File: src/rtl/muller_pipe_sync_pkg.sv
// Shared definitions for the clocked micropipeline: C-element next-state
// function, default parameter values and 4-phase protocol phase encoding.
package muller_pipe_sync_pkg;

    localparam int unsigned DEF_N_IN   = 2;
    localparam int unsigned DEF_STAGES = 4;
    localparam int unsigned DEF_WIDTH  = 8;
    localparam int unsigned DEF_CNT_W  = 16;

    // Phase of one req/ack pair in a 4-phase handshake
    typedef enum logic [1:0] {
        PH_IDLE = 2'd0,   // req=0 ack=0
        PH_REQ  = 2'd1,   // req=1 ack=0
        PH_ACK  = 2'd2,   // req=1 ack=1
        PH_RTZ  = 2'd3    // req=0 ack=1
    } phase_t;

    // Two-input C-element: set when both inputs high, clear when both low, else hold
    function automatic logic c_next(input logic a, input logic b_n, input logic q);
        return (a & b_n) | (q & (a | b_n));
    endfunction

    // Classify a req/ack pair into its handshake phase
    function automatic phase_t phase_of(input logic req, input logic ack);
        phase_t ph;
        case ({req, ack})
            2'b00:   ph = PH_IDLE;
            2'b10:   ph = PH_REQ;
            2'b11:   ph = PH_ACK;
            default: ph = PH_RTZ;
        endcase
        return ph;
    endfunction

endpackage

File: src/rtl/muller_pipe_sync_c.sv
// Clocked N-input C-element with asynchronous active-high reset.
// Output goes high once all inputs are high, low once all are low, holds otherwise.
module muller_c_sync #(
    parameter int unsigned N = 2
) (
    input  logic         clk,
    input  logic         rst,
    input  logic [N-1:0] a,
    output logic         q
);

    // C-element state: all-ones sets, all-zeros clears, mixed inputs hold
    always_ff @(posedge clk or posedge rst) begin
        if (rst) begin
            q <= 1'b0;
        end else if (&a) begin
            q <= 1'b1;
        end else if (~|a) begin
            q <= 1'b0;
        end
    end

endmodule

File: src/rtl/muller_pipe_sync.sv
// STAGES-deep synchronous 4-phase bundled-data micropipeline.
// N_IN requests are joined by one C-element ahead of stage 0; each stage is a
// C-element over (previous stage, inverted next stage) with a data latch that
// loads on the stage's rising edge.
// Optional: define MULLER_PIPE_STATS_EN to enable the completed-transfer
// counter on xfer_count; otherwise xfer_count is tied to zero.
module muller_pipe_sync
    import muller_pipe_sync_pkg::*;
#(
    parameter int unsigned N_IN   = DEF_N_IN,
    parameter int unsigned STAGES = DEF_STAGES,
    parameter int unsigned WIDTH  = DEF_WIDTH,
    parameter int unsigned CNT_W  = DEF_CNT_W
) (
    input  logic              wb_clk_i,
    input  logic              wb_rst_i,
    input  logic [N_IN-1:0]   in_req,
    input  logic [WIDTH-1:0]  in_data,
    output logic              in_ack,
    output logic              out_req,
    output logic [WIDTH-1:0]  out_data,
    input  logic              out_ack,
    output logic [STAGES-1:0] stage_c,
    output logic [CNT_W-1:0]  xfer_count
);

    logic              join_q;
    logic [STAGES-1:0] c;
    logic [STAGES-1:0] c_prev;     // c[i-1], with c[-1] = join_q
    logic [STAGES-1:0] ack_next;   // c[i+1], with c[STAGES] = out_ack
    logic [STAGES-1:0] load;
    logic [WIDTH-1:0]  data     [STAGES];
    logic [WIDTH-1:0]  data_src [STAGES];

    assign c_prev   = {c[STAGES-2:0], join_q};
    assign ack_next = {out_ack, c[STAGES-1:1]};

    muller_c_sync #(.N(N_IN)) u_join (
        .clk (wb_clk_i),
        .rst (wb_rst_i),
        .a   (in_req),
        .q   (join_q)
    );

    for (genvar g = 0; g < STAGES; g++) begin : g_stage
        muller_c_sync #(.N(2)) u_c (
            .clk (wb_clk_i),
            .rst (wb_rst_i),
            .a   ({c_prev[g], ~ack_next[g]}),
            .q   (c[g])
        );
    end

    // Detect which stages rise on this edge and select each stage's data source
    always_comb begin
        load        = '0;
        data_src[0] = in_data;
        for (int unsigned i = 0; i < STAGES; i++) begin
            load[i] = ~c[i] & c_next(c_prev[i], ~ack_next[i], c[i]);
        end
        for (int unsigned i = 1; i < STAGES; i++) begin
            data_src[i] = data[i-1];
        end
    end

    // Bundled-data latches: capture only when the stage's C-element rises
    always_ff @(posedge wb_clk_i or posedge wb_rst_i) begin
        if (wb_rst_i) begin
            for (int unsigned i = 0; i < STAGES; i++) begin
                data[i] <= '0;
            end
        end else begin
            for (int unsigned i = 0; i < STAGES; i++) begin
                if (load[i]) begin
                    data[i] <= data_src[i];
                end
            end
        end
    end

`ifdef MULLER_PIPE_STATS_EN
    logic done;

    // A completed output handshake is the last stage falling
    assign done = c[STAGES-1] & ~c_next(c_prev[STAGES-1], ~out_ack, c[STAGES-1]);

    // Free-running transfer counter, wraps at 2^CNT_W
    always_ff @(posedge wb_clk_i or posedge wb_rst_i) begin
        if (wb_rst_i) begin
            xfer_count <= '0;
        end else if (done) begin
            xfer_count <= xfer_count + 1'b1;
        end
    end
`else
    assign xfer_count = '0;
`endif

    assign in_ack   = c[0];
    assign out_req  = c[STAGES-1];
    assign out_data = data[STAGES-1];
    assign stage_c  = c;

endmodule

File: config.mk
export PLATFORM = ihp-sg13g2
export DESIGN_NAME = muller_pipe_sync
export DESIGN_NICKNAME = d
export VERILOG_FILES = /design/src/rtl/muller_pipe_sync_pkg.sv /design/src/rtl/muller_pipe_sync_c.sv /design/src/rtl/muller_pipe_sync.sv
export SDC_FILE = /design/constraint.sdc
export NUM_CORES = 1
export LEC_CHECK = 0
export BUFFER_PORTS_ARGS = -buffer_cell sg13g2_buf_2
export CAP_MARGIN = 20
export CORE_MARGIN = 17
export CORE_UTILIZATION = 52
export CTS_CLUSTER_DIAMETER = 150
export DETAILED_ROUTE_END_ITERATION = 12
export PLACE_DENSITY = 0.8
export SKIP_CTS_REPAIR_TIMING = 1
export SLEW_MARGIN = 20
export SYNTH_ARGS = -nofsm -noshare
export SYNTH_HDL_FRONTEND = slang
export SYNTH_SLANG_ARGS = --single-unit
File: constraint.sdc
create_clock -name wb_clk_i -period 1.5 [get_ports wb_clk_i]
set_input_delay 0.3 -clock wb_clk_i [delete_from_list [all_inputs] [get_ports wb_clk_i]]
set_output_delay 0.3 -clock wb_clk_i [all_outputs]
set_load 0.03 [all_outputs]
File: ihp-sg13g2_excerpts/config.mk
# From ihp-sg13g2/config.mk (excerpt)
# A value set with ?= is a default, which the design's own settings replace.
export DONT_USE_CELLS += \
sg13g2_lgcp_1 \
sg13g2_sighold \
sg13g2_slgcp_1 \
sg13g2_dfrbp_2
export CORE_MARGIN ?= 17.5
export PLACE_DENSITY ?= 0.65
export MIN_ROUTING_LAYER    ?= Metal2
export MAX_ROUTING_LAYER    ?= Metal5
File: ihp-sg13g2_excerpts/tech.lef
# From ihp-sg13g2/lef/sg13g2_tech.lef (excerpt)
LAYER Metal1
  TYPE ROUTING ;
  DIRECTION HORIZONTAL ;
  PITCH 0.42 ;
  WIDTH 0.16 ;
END Metal1
LAYER Metal2
  TYPE ROUTING ;
  DIRECTION VERTICAL ;
  PITCH 0.48 ;
  WIDTH 0.20 ;
END Metal2
LAYER Metal3
  TYPE ROUTING ;
  DIRECTION HORIZONTAL ;
  PITCH 0.42 ;
  WIDTH 0.20 ;
END Metal3
LAYER Metal4
  TYPE ROUTING ;
  DIRECTION VERTICAL ;
  PITCH 0.48 ;
  WIDTH 0.20 ;
END Metal4
LAYER Metal5
  TYPE ROUTING ;
  DIRECTION HORIZONTAL ;
  PITCH 0.42 ;
  WIDTH 0.20 ;
END Metal5
# From ihp-sg13g2/lef/sg13g2_stdcell.lef (excerpt)
SITE CoreSite
  CLASS CORE ;
  SIZE 0.48 BY 3.78 ;
END CoreSite
File: ihp-sg13g2_excerpts/setRC.tcl
# From ihp-sg13g2/setRC.tcl (excerpt)
# kohm/um and pF/um, for estimates until the routed wires are extracted.
set_layer_rc -layer Metal2 -resistance 2.53519E-03 -capacitance 1.69121E-04
set_layer_rc -layer Metal3 -resistance 1.54329E-03 -capacitance 1.82832E-04
set_layer_rc -layer Metal4 -resistance 6.31424E-04 -capacitance 1.66454E-04
set_layer_rc -layer Metal5 -resistance 6.84051E-04 -capacitance 8.57431E-05
set_wire_rc -signal -resistance 2.07259E-03 -capacitance 1.73072E-04
set_wire_rc -clock -resistance 2.48603E-03 -capacitance 1.44812E-04
File: ihp-sg13g2_excerpts/cells.lib
/* Parts of the Liberty data used for synthesis and timing (excerpt, values as in the source). It
   holds, for a selection of cell families, the type with the most total area after synthesis of run
   1. It also covers part of the worst setup path after synthesis of run 1. Delay tables are given
   for some arcs of that path, cut to the rows and columns near its slews and loads. Where several
   tables fit an arc's edges, the slowest sets its delay; tables that set no delay on this path are
   left out. The other tables are samples, cut to their first index points. Everything else is left
   out. */
/* ihp-sg13g2/lib/sg13g2_stdcell_typ_1p20V_25C.lib */
library (sg13g2_stdcell_typ_1p20V_25C) {
  delay_model : table_lookup;
  capacitive_load_unit (1,pf);
  leakage_power_unit : "1pW";
  time_unit : "1ns";
  voltage_unit : "1V";
  nom_temperature : 25;
  nom_voltage : 1.2;
  operating_conditions (sg13g2_stdcell_typ_1p20V_25C) {
    process : 1;
    temperature : 25;
    voltage : 1.2;
  }
  lu_table_template (TIMING_DELAY_7x7ds1) {
    variable_1 : input_net_transition;
    variable_2 : total_output_net_capacitance;
  }
  power_lut_template (passive_POWER_7x1ds1) {
    variable_1 : input_transition_time;
  }
  cell (sg13g2_a21oi_1) {
    area : 9.072;
    cell_leakage_power : 114.477;
    pin (Y) {
      direction : "output";
      function : "!((A1*A2)+B1)";
    }
    pin (A1) {
      direction : "input";
      capacitance : 0.00301392;
    }
    pin (A2) {
      direction : "input";
      capacitance : 0.00304949;
    }
    pin (B1) {
      direction : "input";
      capacitance : 0.00287829;
    }
  }
  cell (sg13g2_buf_1) {
    area : 7.2576;
    cell_leakage_power : 110.317;
    pin (X) {
      direction : "output";
      function : "A";
    }
    pin (A) {
      direction : "input";
      capacitance : 0.00226339;
    }
  }
  cell (sg13g2_dfrbpq_1) {
    area : 48.9888;
    cell_leakage_power : 510.516;
    pin (Q) {
      direction : "output";
      function : "IQ";
      timing () {
        related_pin : "CLK";
        timing_sense : non_unate;
        timing_type : rising_edge;
        cell_rise (TIMING_DELAY_7x7ds1) {
          index_1 ("0.0186, 0.0966");
          index_2 ("0.039, 0.0648");
          values ( \
            "0.264872, 0.336742", \
            "0.303134, 0.374646" \
          );
        }
      }
    }
    pin (CLK) {
      direction : "input";
      capacitance : 0.00276968;
      internal_power () {
        rise_power (passive_POWER_7x1ds1) {
          index_1 ("0.0186, 0.0966, 0.174");
          values ( \
            "0.0110468, 0.0106605, 0.0106869" \
          );
        }
      }
    }
    pin (D) {
      direction : "input";
      capacitance : 0.00141962;
    }
    pin (RESET_B) {
      direction : "input";
      capacitance : 0.00508666;
    }
    ff (IQ,IQN) {
      clear : "RESET_B'";
      clocked_on : "CLK";
      next_state : "D";
    }
  }
  cell (sg13g2_inv_2) {
    area : 7.2576;
    pin (Y) {
      direction : "output";
      function : "!(A)";
      timing () {
        related_pin : "A";
        timing_sense : negative_unate;
        timing_type : combinational;
        cell_fall (TIMING_DELAY_7x7ds1) {
          index_1 ("0.0966, 0.174, 0.3294");
          index_2 ("0.001, 0.0468, 0.078");
          values ( \
            "0.0342181, 0.117249, 0.15504", \
            "0.0429622, 0.15119, 0.195612", \
            "0.0539328, 0.201876, 0.259013" \
          );
        }
      }
    }
    pin (A) {
      direction : "input";
      capacitance : 0.00567488;
    }
  }
  cell (sg13g2_mux2_1) {
    area : 18.144;
    cell_leakage_power : 246.339;
    pin (X) {
      direction : "output";
      function : "(!S*A0)+(S*A1)";
      timing () {
        related_pin : "S";
        timing_sense : negative_unate;
        timing_type : combinational;
        when : "(A0 * !A1)";
        cell_fall (TIMING_DELAY_7x7ds1) {
          index_1 ("0.0966, 0.174, 0.3294, 0.6408");
          index_2 ("0.001, 0.0234");
          values ( \
            "0.171992, 0.237997", \
            "0.193266, 0.259153", \
            "0.223782, 0.289763", \
            "0.268417, 0.334422" \
          );
        }
      }
    }
    pin (A0) {
      direction : "input";
      capacitance : 0.00278055;
    }
    pin (A1) {
      direction : "input";
      capacitance : 0.00288461;
    }
    pin (S) {
      direction : "input";
      capacitance : 0.00505031;
    }
  }
  cell (sg13g2_nor3_2) {
    area : 16.3296;
    pin (Y) {
      direction : "output";
      function : "!(A+B+C)";
      timing () {
        related_pin : "B";
        timing_sense : negative_unate;
        timing_type : combinational;
        cell_rise (TIMING_DELAY_7x7ds1) {
          index_1 ("0.0186, 0.0966");
          index_2 ("0.001, 0.0468");
          values ( \
            "0.0646975, 0.269395", \
            "0.0892436, 0.298488" \
          );
        }
      }
    }
    pin (A) {
      direction : "input";
      capacitance : 0.00575969;
    }
    pin (B) {
      direction : "input";
      capacitance : 0.0057518;
    }
    pin (C) {
      direction : "input";
      capacitance : 0.00557185;
    }
  }
}
### The excerpt's cells in the synthesized netlist of run 1

Instances and area
* dfrbpq_1: number 37, area 1812.6 um^2
* mux2_1: number 32, area 580.6 um^2
* buf_1: number 28, area 203.2 um^2
* a21oi_1: number 9, area 81.6 um^2
* nor3_2: number 4, area 65.3 um^2
* inv_2: number 1, area 7.3 um^2
* other types (4): number 9, area 65.3 um^2
* total: number 120, area 2815.9 um^2

### Worst setup path after synthesis of run 1, arc by arc

OpenSTA, ideal clock, no wires.

* path kind: reg2reg
* launch clock arrival: 0.0000 ns

Arc by arc
* dfrbpq_1: pins CLK->Q, edge in and out rise->rise, input transition 0.0000 ns, fanout 6, load 0.0498 pF, cell delay 0.2858 ns, arrival at the output 0.2858 ns
* inv_2: pins A->Y, edge in and out rise->fall, input transition 0.2089 ns, fanout 3, load 0.0118 pF, cell delay 0.0731 ns, arrival at the output 0.3590 ns
* nor3_2: pins B->Y, edge in and out fall->rise, input transition 0.0540 ns, fanout 8, load 0.0408 pF, cell delay 0.2554 ns, arrival at the output 0.6144 ns
* mux2_1: pins S->X, edge in and out rise->fall, input transition 0.2879 ns, fanout 1, load 0.0014 pF, cell delay 0.2169 ns, arrival at the output 0.8313 ns

* arrival: 0.8313 ns
* required time: 1.3783 ns
* path slack: 0.5470 ns

==> results by group, run 1 <==
STA
  • Fmax: 1.01 GHz
  • RSZ-0062 raised after global routing: false
  • Setup TNS: 0 ns
  • Crit path time final: 0.988 ns
  • Slew margin rel.: 0.857
  • Final hold vios: 0
  • Max-fanout violation count: 0
  • Slew Viols, Final: 0
  • # setup viols final: 0
  • Worst Max-Slew Pin Slew: 0.358 ns
  • Clk_skew: 0.00277 ns
  • Final critical-path share of the clock period: 0.659
  • Hold Slack: 0.242 ns

Critical path
  • Crit path DAT: 1.09 ns
  • Worst Path Required: between 1.5 and 2 ns
  • CP Launch Type: register
  • Buf/Inv on CP: 1
  • CP Class: reg2reg
  • Family with the most delay on the worst path: simple AND/OR/NAND/NOR gates
  • Crit-path slowest cell: nor3_2
  • CP Max Fanout: 8
  • Cell chain of the critical path: inv_4 -> nor3_2 -> mux2_1
  • CP max stage delay: 0.30 ns
  • Endpoint class of the critical path: register

Yosys
  • Yosys synthesis warning count: 1
  • Synth top area share: 0.644
  • Register bit total from synthesis: 37
  • Post-synthesis sequential area ratio: 0.644
  • Synth Instances: 120
  • Post-synth cell types: 10
  • Synthesized area: approximately 0.0028 mm²
  • Synth area leaders: dfrbpq_1 64%, mux2_1 21%, buf_1 7.2%
  • Mean post-synth cell area: 23.5 µm²
  • Cell type with the largest total area after synthesis: dfrbpq_1

Cells and area
  • Register area: 0.00181 mm²
  • # diodes: 0
  • Most frequent cells in the layout: 37 x dfrbpq_1, 32 x mux2_1, 26 x buf_2, 16 x tielo
  • # fillers: approximately 240
  • Commonest non-fill, non-tap cell in the layout: dfrbpq_1
  • Syn-to-layout area delta: 11.8%
  • Area of the multi-input gates: roughly 740 µm²
  • Share of layout cells above drive strength 1: 0.278
  • NumNets Final: 163

GRT
  • GRT overflow: 0
  • Largest net degree at the start of global routing: 9
  • GRT Util Overall: 0.0495
  • Vias in the first global route: 915
  • Metal3 Use GR: 0.0834
  • Grt Metal2 use: 0.119
  • Metal4 GRT Util: 0
  • First-pass GRT wire length: 5890 µm
  • Initial antenna violation count: 0
  • GR peak layer: Metal2

Drt
  • WL final: 3820 µm
  • Via count: 793
  • DR iter-0 viols: 21
  • Wl on Metal2: a little over 2000 µm
  • Vias per std cell: 5.25
  • DRC: 0
  • Routed wl Metal4: 22 µm
  • Metal3 WL: 1730 µm
  • DR WL/cell: between 20 and 30 µm
  • Antenna Nets Post-Route: 0
  • DRT Pass-1 Iters: 3

Clock network
  • Htree depth: 3
  • Clock Latency Late Sink: about 0.21 ns
  • CTS tree: built
  • Clock sink count: 37
  • CTS Buffer Depth: 2
  • Root buffer cell: buf_4
  • Worst-path clk slew: 0.04 ns
  • CTS buffer count: 9

Floorplanning
  • Die W: 108 µm
  • Core box area: roughly 0.005 mm²
  • Standard-cell rows: 18
  • # IOs: 43
  • Die Ht: roughly 110 µm
  • Tap cells: 0
  • Initial Util: 0.567
  • Die ar.: roughly 0.012 mm²

Outcome
  • Status: completed

Placement
  • Placer Congestion: 0.583
  • Post-DP HPWL: roughly 3000 µm
  • Port Buffer Count: 26

Power
  • PD cells: approximately 1100 mW/mm²
  • VDD IR max: 4.66 mV
  • Leak: 0.132 µW

Min path
  • Class of the worst hold path: in2reg

Job
  • Maxcap violations: 0
synth_stat cells:
cell      instances
inv_4             2
inv_2             1
nor3_2            4
a21oi_1           9
buf_1            28
nor2_1            2
mux2_1           32
tielo             1
dfrbpq_1         37
inv_1             4
worst register-to-register path: stages, from the launching register on:
cell and delay (ns):
dfrbpq_1 0.28, inv_4 0.06, nor3_2 0.30, mux2_1 0.24
final timing paths:
check	startpoint	end	slack, ns	depth (start not counted)
setup / recovery	g_stage[2].u_c.q$_DFFE_PP0P_	out_data[2]$_DFFE_PP0P_	0.51	3
min in group asynchronous	wb_rst_i	data[20]$_DFFE_PP0P_	0.38	2
setup reg to reg	g_stage[2].u_c.q$_DFFE_PP0P_	out_data[2]$_DFFE_PP0P_	0.51	3
hold / removal	out_ack	g_stage[3].u_c.q$_DFFE_PP0P_	0.24	2
hold reg to reg	u_join.q$_DFFE_PP0P_	u_join.q$_DFFE_PP0P_	0.30	2
max in group asynchronous	wb_rst_i	data[17]$_DFFE_PP0P_	0.83	3
stage by stage:
step | setup slack [ns] | utilization | cells | cell area [µm²] | total power (µW)
3_5_place_dp | 0.489 | 0.605 | 139 | 3000 | 3080
2_1_floorplan | 0.349 | - | 135 | 2920 | 2870
5_1_grt | 0.446 | 0.634 | 151 | 3150 | 3650
6_report | 0.512 | 0.634 | 151 | 3150 | 3480
3_3_place_gp | 0.521 | 0.605 | 139 | 3000 | 3020
4_1_cts | 0.511 | 0.634 | 151 | 3150 | 3520
where the power goes:
part,internal [µW],switching (µW)
sequential,2000,208
combinational,442,395
clock,225,211
total,2670,813
routing by layer:
layer | part of all wire | vias up
Metal5 | 0 | -
Metal4 | 0.0058 | 0
Metal3 | 0.45 | 4
Metal2 | 0.54 | 333
Metal1 | - | 456
sequential cells by signal, indices dropped and copies added, names as in the netlist:
name	flops
data	24
out_data	8
g_stage.u_c.q	4
u_join.q	1
logic make-up after synthesis:
family                 synth area share
buffers and inverters            0.0902
DFF                               0.644
AOI/OAI and AO/OA                0.0290
muxes                             0.206
other                           0.00258
and+or+nand+nor                  0.0284
layout make-up:
class	instances	share of cell area
tie cells	16	0.0369
flip-flops and latches	37	0.576
multi-input cells	47	0.236
inverters	7	0.0161
clock buffers	9	0.0415
repair buffers	32	0.0888
clock inverters	3	0.00519
(Power assumes the default switching activity.)
==> run 2, diff against run 1 <==
ABC_AREA = 1   (was unset)
CORE_UTILIZATION = 48   (was 52)
PLACE_DENSITY = 0.76   (was 0.8)
clock period = 0.85 ns   (was 1.5 ns; I/O delays follow)
==> results by group, run 2 <==
STA
  • Slew Viols, Final: 0 (unchanged)
  • Final critical-path share of the clock period: 0.928
  • # setup viols final: 0 (unchanged)
  • Max-fanout violation count: 0 (unchanged)
  • Clk_skew: 0.00282 ns (+0.0000462 ns)
  • RSZ-0062 raised after global routing: false
  • Slew margin rel.: 0.943 (+0.0854)
  • Setup TNS: 0 ns (unchanged)
  • Final hold vios: 0 (unchanged)
  • Worst Max-Slew Pin Slew: 0.144 ns (-0.214 ns)
  • Final WS setup: 0.0616 ns (-0.450 ns)
  • Fmax: 1.27 GHz
  • Crit path time final: 0.788 ns

Critical path
  • Crit path DAT: 0.62 ns (-0.47 ns)
  • Reg2reg start: g_stage[0].u_c.q$_DFFE_PP0P_
  • CP max stage delay: 0.25 ns (-0.05 ns)
  • Buf/Inv on CP: 1 (unchanged)
  • Crit-path slowest cell: dfrbpq_2
  • Reg2reg setup slack: 0.13 ns (-0.38 ns)
  • Worst Path Required: 0.68 ns (-0.92 ns)
  • Cell chain of the critical path: buf_2
  • CP Launch Type: register
  • Endpoint class of the critical path: output pin
  • RR Endpoint: data[30]$_DFFE_PP0P_
  • R2R cell count: 4 (+1)
  • Family with the most delay on the worst path: flip-flops
  • CP Max Fanout: 6 (-2)
  • CP Class: reg2out

GRT
  • GRT Util Overall: 0.0473 (-0.00220)
  • Vias in the first global route: 1,190 (+30%)
  • First-pass GRT wire length: 6620 µm (+12%)
  • GRT overflow: 0 (unchanged)
  • Largest net degree at the start of global routing: 9 (unchanged)
  • Initial antenna violation count: 0 (unchanged)

Cells and area
  • # diodes: 0 (unchanged)
  • # fillers: 354 (+46%)
  • Post-route cell area: 0.00353 mm² (+12%)
  • Most frequent cells in the layout: 65 x nand2_1, 36 x nand3_1, 34 x dfrbpq_1, 29 x buf_2, 16 x tielo
  • Top reg by flops: data
  • Commonest non-fill, non-tap cell in the layout: nand2_1
  • NumNets Final: 242 (+48%)
  • Max FFs per register: 24 (unchanged)
  • Share of layout cells above drive strength 1: 0.252 (-0.0260)
  • Post-route insts no fill: 230 (+52%)
  • Syn-to-layout area delta: 11.6%

Power
  • VDD IR max: 10.9 mV (+130%)
  • Leak: 0.177 µW (+33%)
  • PD cells: 1750 mW/mm² (+58%)

Yosys
  • Top FF cell, synth: dfrbpq_1
  • Simple-gate portion of the synthesized area: 0.278 (+0.249)
  • Compound-gate portion of the synthesized area: 0.0144 (-0.0146)
  • Synth area leaders: dfrbpq_1 57%, nand2_1 15%, nand3_1 10%
  • Post-synth cell types: 14 (+4)
  • Register bit total from synthesis: 37 (unchanged)
  • Synth Instances: 195 (+63%)
  • Most frequent cells after synthesis: 65 x nand2_1, 37 x dfrbpq_1, 36 x nand3_1
  • Mean post-synth cell area: 16.2 µm² (-31%)
  • Xor and xnor area share after synthesis: 0 (unchanged)
  • Main combinational cell family by area after synthesis: simple AND/OR/NAND/NOR gates
  • Post-synthesis sequential area ratio: 0.573 (-0.0702)
  • Mux contribution to synthesized area: 0 (-0.206)
  • Top-count cell post-synth: nand2_1
  • Synthesized area: 0.00316 mm² (+12%)
  • Cell type with the largest total area after synthesis: dfrbpq_1
  • Synth top area share: 0.573 (-0.0702)
  • Yosys synthesis warning count: 1 (unchanged)

Clock network
  • Worst-path clk slew: 0.04 ns (about the same)
  • CTS tree: built
  • CTS buffer count: 9 (unchanged)
  • Clock sink count: 37 (unchanged)
  • Root buffer cell: buf_4
  • Htree depth: 3 (unchanged)
  • CTS Buffer Depth: 2 (unchanged)
  • Clock Latency Late Sink: 0.22 ns (about the same)

Drt
  • Via count: 1,129 (+42%)
  • Antenna Nets Post-Route: 0 (unchanged)
  • Vias per std cell: 4.91 (-6.5%)
  • DRT Pass-1 Iters: 4 (+1)
  • WL final: 4200 µm (+10%)
  • DR iter-0 viols: 53 (+150%)
  • DRC: 0 (unchanged)
  • DR WL/cell: 18.3 µm (-28%)

Floorplanning
  • # IOs: 43 (unchanged)
  • Die Ht: 115 µm (+7.0%)
  • Tap cells: 0 (unchanged)
  • Standard-cell rows: 20 (+2)
  • Die W: 115 µm (+7.0%)
  • Die ar.: 0.0133 mm² (+15%)
  • Initial Util: 0.518 (-0.0488)
  • Core box area: 0.00610 mm² (+23%)

Min path
  • Hold Path Cell Cnt: 2 (unchanged)
  • HP Start: out_ack
  • Hold worst-path end: g_stage[3].u_c.q$_DFFE_PP0P_
  • Class of the worst hold path: in2reg

Placement
  • Port Buffer Count: 26 (unchanged)
  • Placer Congestion: 0.487 (-16%)
  • Setup WS pre-CTS: 0.0153 ns (-0.473 ns)
  • Placed Area: 0.00335 mm² (+11%)
  • Post-DP HPWL: 3350 µm (+10%)
  • Cells after DPL: 216 (+55%)

Outcome
  • Status: completed

Job
  • Maxcap violations: 0 (unchanged)
-- run 2: cell count changes after synthesis, sizes merged --
cell,previous run,this run
nand2,0,65
nor2,2,9
nand3,0,36
a21oi,9,5
nor3,4,0
mux2,32,0
buf,28,35
-- run 2: layer usage --
layer,vias up,track usage,wire (µm)
Metal5,-,0,0
Metal4,0,0,26
Metal3,6,0.0785,1870
Metal2,448,0.115,2310
Metal1,675,-,-
-- run 2: stage by stage --
step           hold slack (ns)  total power, µW  utilization
2_1_floorplan            0.247             5150            -
3_3_place_gp             0.274             5370        0.549
3_5_place_dp             0.277             5420        0.549
4_1_cts                  0.102             6210        0.573
5_1_grt                 0.0975             6540        0.579
6_report                 0.106             6170        0.579
-- run 2: area by class of cell --
type	instances	area (µm²)	area share
Sequential cell	37	1820	0.515
Multi-Input combinational cell	115	924	0.262
Timing Repair Buffer	43	450	0.128
Clock buffer	9	131	0.0370
Tie cell	16	116	0.0329
Inverter	7	72.6	0.0206
Clock inverter	3	16.3	0.00463
-- run 2: where the power goes --
group,internal (µW),switching [µW]
logic,634,1010
registers,3440,318
clock network,397,374
total,4470,1700
-- run 2: worst max-delay path by stage --
| stage | from | to | slack [ns] | cells past startpoint |
|---|---|---|---|---|
| after global placement | g_stage[1].u_c.q$_DFFE_PP0P_ | data[24]$_DFFE_PP0P_ | 0.06 | 4 |
| after global routing | g_stage[2].u_c.q$_DFFE_PP0P_ | stage_c[2] | 0.02 | 1 |
| after detailed placement | g_stage[1].u_c.q$_DFFE_PP0P_ | data[30]$_DFFE_PP0P_ | 0.02 | 4 |
| final | g_stage[1].u_c.q$_DFFE_PP0P_ | stage_c[1] | 0.06 | 1 |
| after floorplan | g_stage[0].u_c.q$_DFFE_PP0P_ | data[16]$_DFFE_PP0P_ | 0.06 | 5 |
| after CTS | g_stage[1].u_c.q$_DFFE_PP0P_ | stage_c[1] | -0.04 | 1 |
-- run 2: kinds of logic (layout without fill, tap and decap cells) --
logic type,Yosys count,after routing
other cells,1,16
compound gates,5,5
flops,37,37
simple gates,110,110
buf+inv,42,62
==> run 3, diff against run 2 <==
CORE_UTILIZATION = 54   (was 48)
PLACE_DENSITY = 0.81   (was 0.76)
clock period = 0.8 ns   (was 0.85 ns; I/O delays follow)
==> results by group, run 3 (synthesis gave the netlist of run 2 again) <==
STA
  • Final hold vios: 0 (unchanged)
  • Fmax: 1.33 GHz
  • Slew Viols, Final: 0 (unchanged)
  • RSZ-0062 raised after global routing: false
  • Slew margin rel.: 0.945 (+0.00213)
  • Clk_skew: 0.00346 ns (+0.000644 ns)
  • Crit path time final: 0.749 ns
  • # setup viols final: 0 (unchanged)
  • Final critical-path share of the clock period: 0.937
  • Max-fanout violation count: 0 (unchanged)
  • Worst Max-Slew Pin Slew: 0.138 ns (-0.00534 ns)

Power
  • Leak: 0.137 µW (-23%)
  • Sw Pwr: 1860 µW (+9.1%)
  • Sw Ratio: 0.274 (-0.00228)
  • Clock power share: 0.121 (-0.004)
  • PD cells: 1880 mW/mm² (+7.3%)
  • VDD IR max: 13.4 mV (+23%)
  • Seq pwr share: 0.583 (-0.025)
  • Int Power: 4930 µW (+10%)
  • Gate power share: 0.296 (+0.029)

Critical path
  • Crit-path slowest cell: dfrbpq_2
  • Cell chain of the critical path: buf_4
  • CP Class: reg2out
  • Buf/Inv on CP: 1 (unchanged)
  • CP max stage delay: 0.24 ns (about the same)
  • CP Launch Type: register
  • Worst Path Required: 0.64 ns (-0.04 ns)
  • Endpoint class of the critical path: output pin
  • Crit path DAT: 0.59 ns (-0.03 ns)
  • CP Max Fanout: 5 (-1)
  • Family with the most delay on the worst path: flip-flops

GRT
  • GRT overflow: 0 (unchanged)
  • GRT Util Overall: 0.0493 (+0.00194)
  • Vias in the first global route: 1,120 (-5.9%)
  • Initial antenna violation count: 0 (unchanged)
  • Largest net degree at the start of global routing: 9 (unchanged)
  • First-pass GRT wire length: 6520 µm (-1.5%)

Clock network
  • CTS tree: built
  • Clock Latency Late Sink: 0.22 ns (about the same)
  • Htree depth: 3 (unchanged)
  • Root buffer cell: buf_4
  • CTS buffer count: 9 (unchanged)
  • CTS Buffer Depth: 2 (unchanged)
  • Clock sink count: 37 (unchanged)
  • Worst-path clk slew: 0.04 ns (about the same)

Placement
  • Cells after DPL: 217 (+0.46%)
  • Placer Congestion: 0.486 (-0.18%)
  • Post-DP HPWL: 3290 µm (-1.8%)
  • Port Buffer Count: 26 (unchanged)

Floorplanning
  • Tap cells: 0 (unchanged)
  • Die Ht: 111 µm (-4.0%)
  • Core box area: 0.00545 mm² (-11%)
  • Die W: 111 µm (-4.0%)
  • # IOs: 43 (unchanged)
  • Die ar.: 0.0122 mm² (-7.9%)
  • Initial Util: 0.580 (+0.0618)
  • Standard-cell rows: 19 (-5.0%)

Drt
  • DR WL/cell: 18.2 µm (-0.50%)
  • Vias per std cell: 4.65 (-5.2%)
  • Metal3 WL: 1650 µm (-12%)
  • DRT Pass-1 Iters: 4 (unchanged)
  • Via count: 1,103 (-2.3%)
  • Wl on Metal2: 2630 µm (+14%)
  • DR iter-0 viols: 49 (-7.5%)
  • Antenna Nets Post-Route: 0 (unchanged)
  • Routed wl Metal4: 32 µm (+23%)
  • WL final: 4310 µm (+2.5%)
  • DRC: 0 (unchanged)

Cells and area
  • NumNets Final: 249 (+2.9%)
  • Max FFs per register: 24 (unchanged)
  • # fillers: 270 (-24%)
  • Register area: 0.00182 mm² (about the same)
  • Share of layout cells above drive strength 1: 0.270 (+0.0179)
  • Syn-to-layout area delta: 14.5%
  • Area of the multi-input gates: 924 µm² (unchanged)
  • Commonest non-fill, non-tap cell in the layout: nand2_1
  • # diodes: 0 (unchanged)
  • Post-route insts no fill: 237 (+3.0%)
  • Final Core Density: 0.664 (+0.0857)
  • Most frequent cells in the layout: 65 x nand2_1, 36 x nand3_1, 33 x dfrbpq_1, 32 x buf_2, 16 x tielo
  • Top reg by flops: data

Outcome
  • Status: completed

Min path
  • Class of the worst hold path: in2reg

Job
  • Maxcap violations: 0 (unchanged)
[run 3: final cells by class]
cell class              instances  area share
tie cells                      16      0.0321
multi-input cells             115       0.255
flip-flops and latches         37       0.503
clock inverters                 3     0.00451
inverters                       7      0.0201
clock buffers                   9      0.0361
repair buffers                 50       0.149
[run 3: final timing paths]
kind | depth (start not counted) | end | from | slack, ns
worst min-delay path | 2 | g_stage[3].u_c.q$_DFFE_PP0P_ | out_ack | 0.10
worst min register to register | 2 | out_data[0]$_DFFE_PP0P_ | out_data[0]$_DFFE_PP0P_ | 0.28
min in group asynchronous | 2 | data[26]$_DFFE_PP0P_ | wb_rst_i | 0.20
worst max-delay path | 1 | stage_c[2] | g_stage[2].u_c.q$_DFFE_PP0P_ | 0.05
max in group asynchronous | 3 | out_data[6]$_DFFE_PP0P_ | wb_rst_i | 0.40
worst max register to register | 5 | data[16]$_DFFE_PP0P_ | g_stage[2].u_c.q$_DFFE_PP0P_ | 0.05
[run 3: power by group through the flow]
| stage | clock network, µW | logic, µW | registers, µW |
|---|---|---|---|
| CTS | 849 | 1810 | 3980 |
| global route | 914 | 2220 | 4020 |
| floorplan | 0 | 1510 | 3960 |
| finish | 820 | 2010 | 3960 |
| global placement | 0 | 1770 | 3980 |
| detailed placement | 0 | 1800 | 4000 |
[run 3: routing by layer]
layer / vias to the layer above / global-route usage / share of wire
Metal1: 690 / - / -
Metal3: 8 / 0.0754 / 0.38
Metal4: 0 / 0 / 0.0074
Metal5: - / 0 / 0
Metal2: 405 / 0.128 / 0.61
[run 3: metrics by stage]
stage | hold slack (ns) | TNS (ns) | instance area (µm²) | setup WS, ns | power, µW
final | 0.103 | 0 | 3620 | 0.0505 | 6790
after global routing | 0.0870 | 0 | 3620 | 0.000527 | 7160
after CTS | 0.0913 | -0.287 | 3490 | -0.0981 | 6640
after detailed placement | 0.278 | -0.00882 | 3340 | -0.00453 | 5800
after global placement | 0.274 | 0 | 3340 | 0.0186 | 5750
after floorplan | 0.237 | 0 | 3270 | 0.00713 | 5470
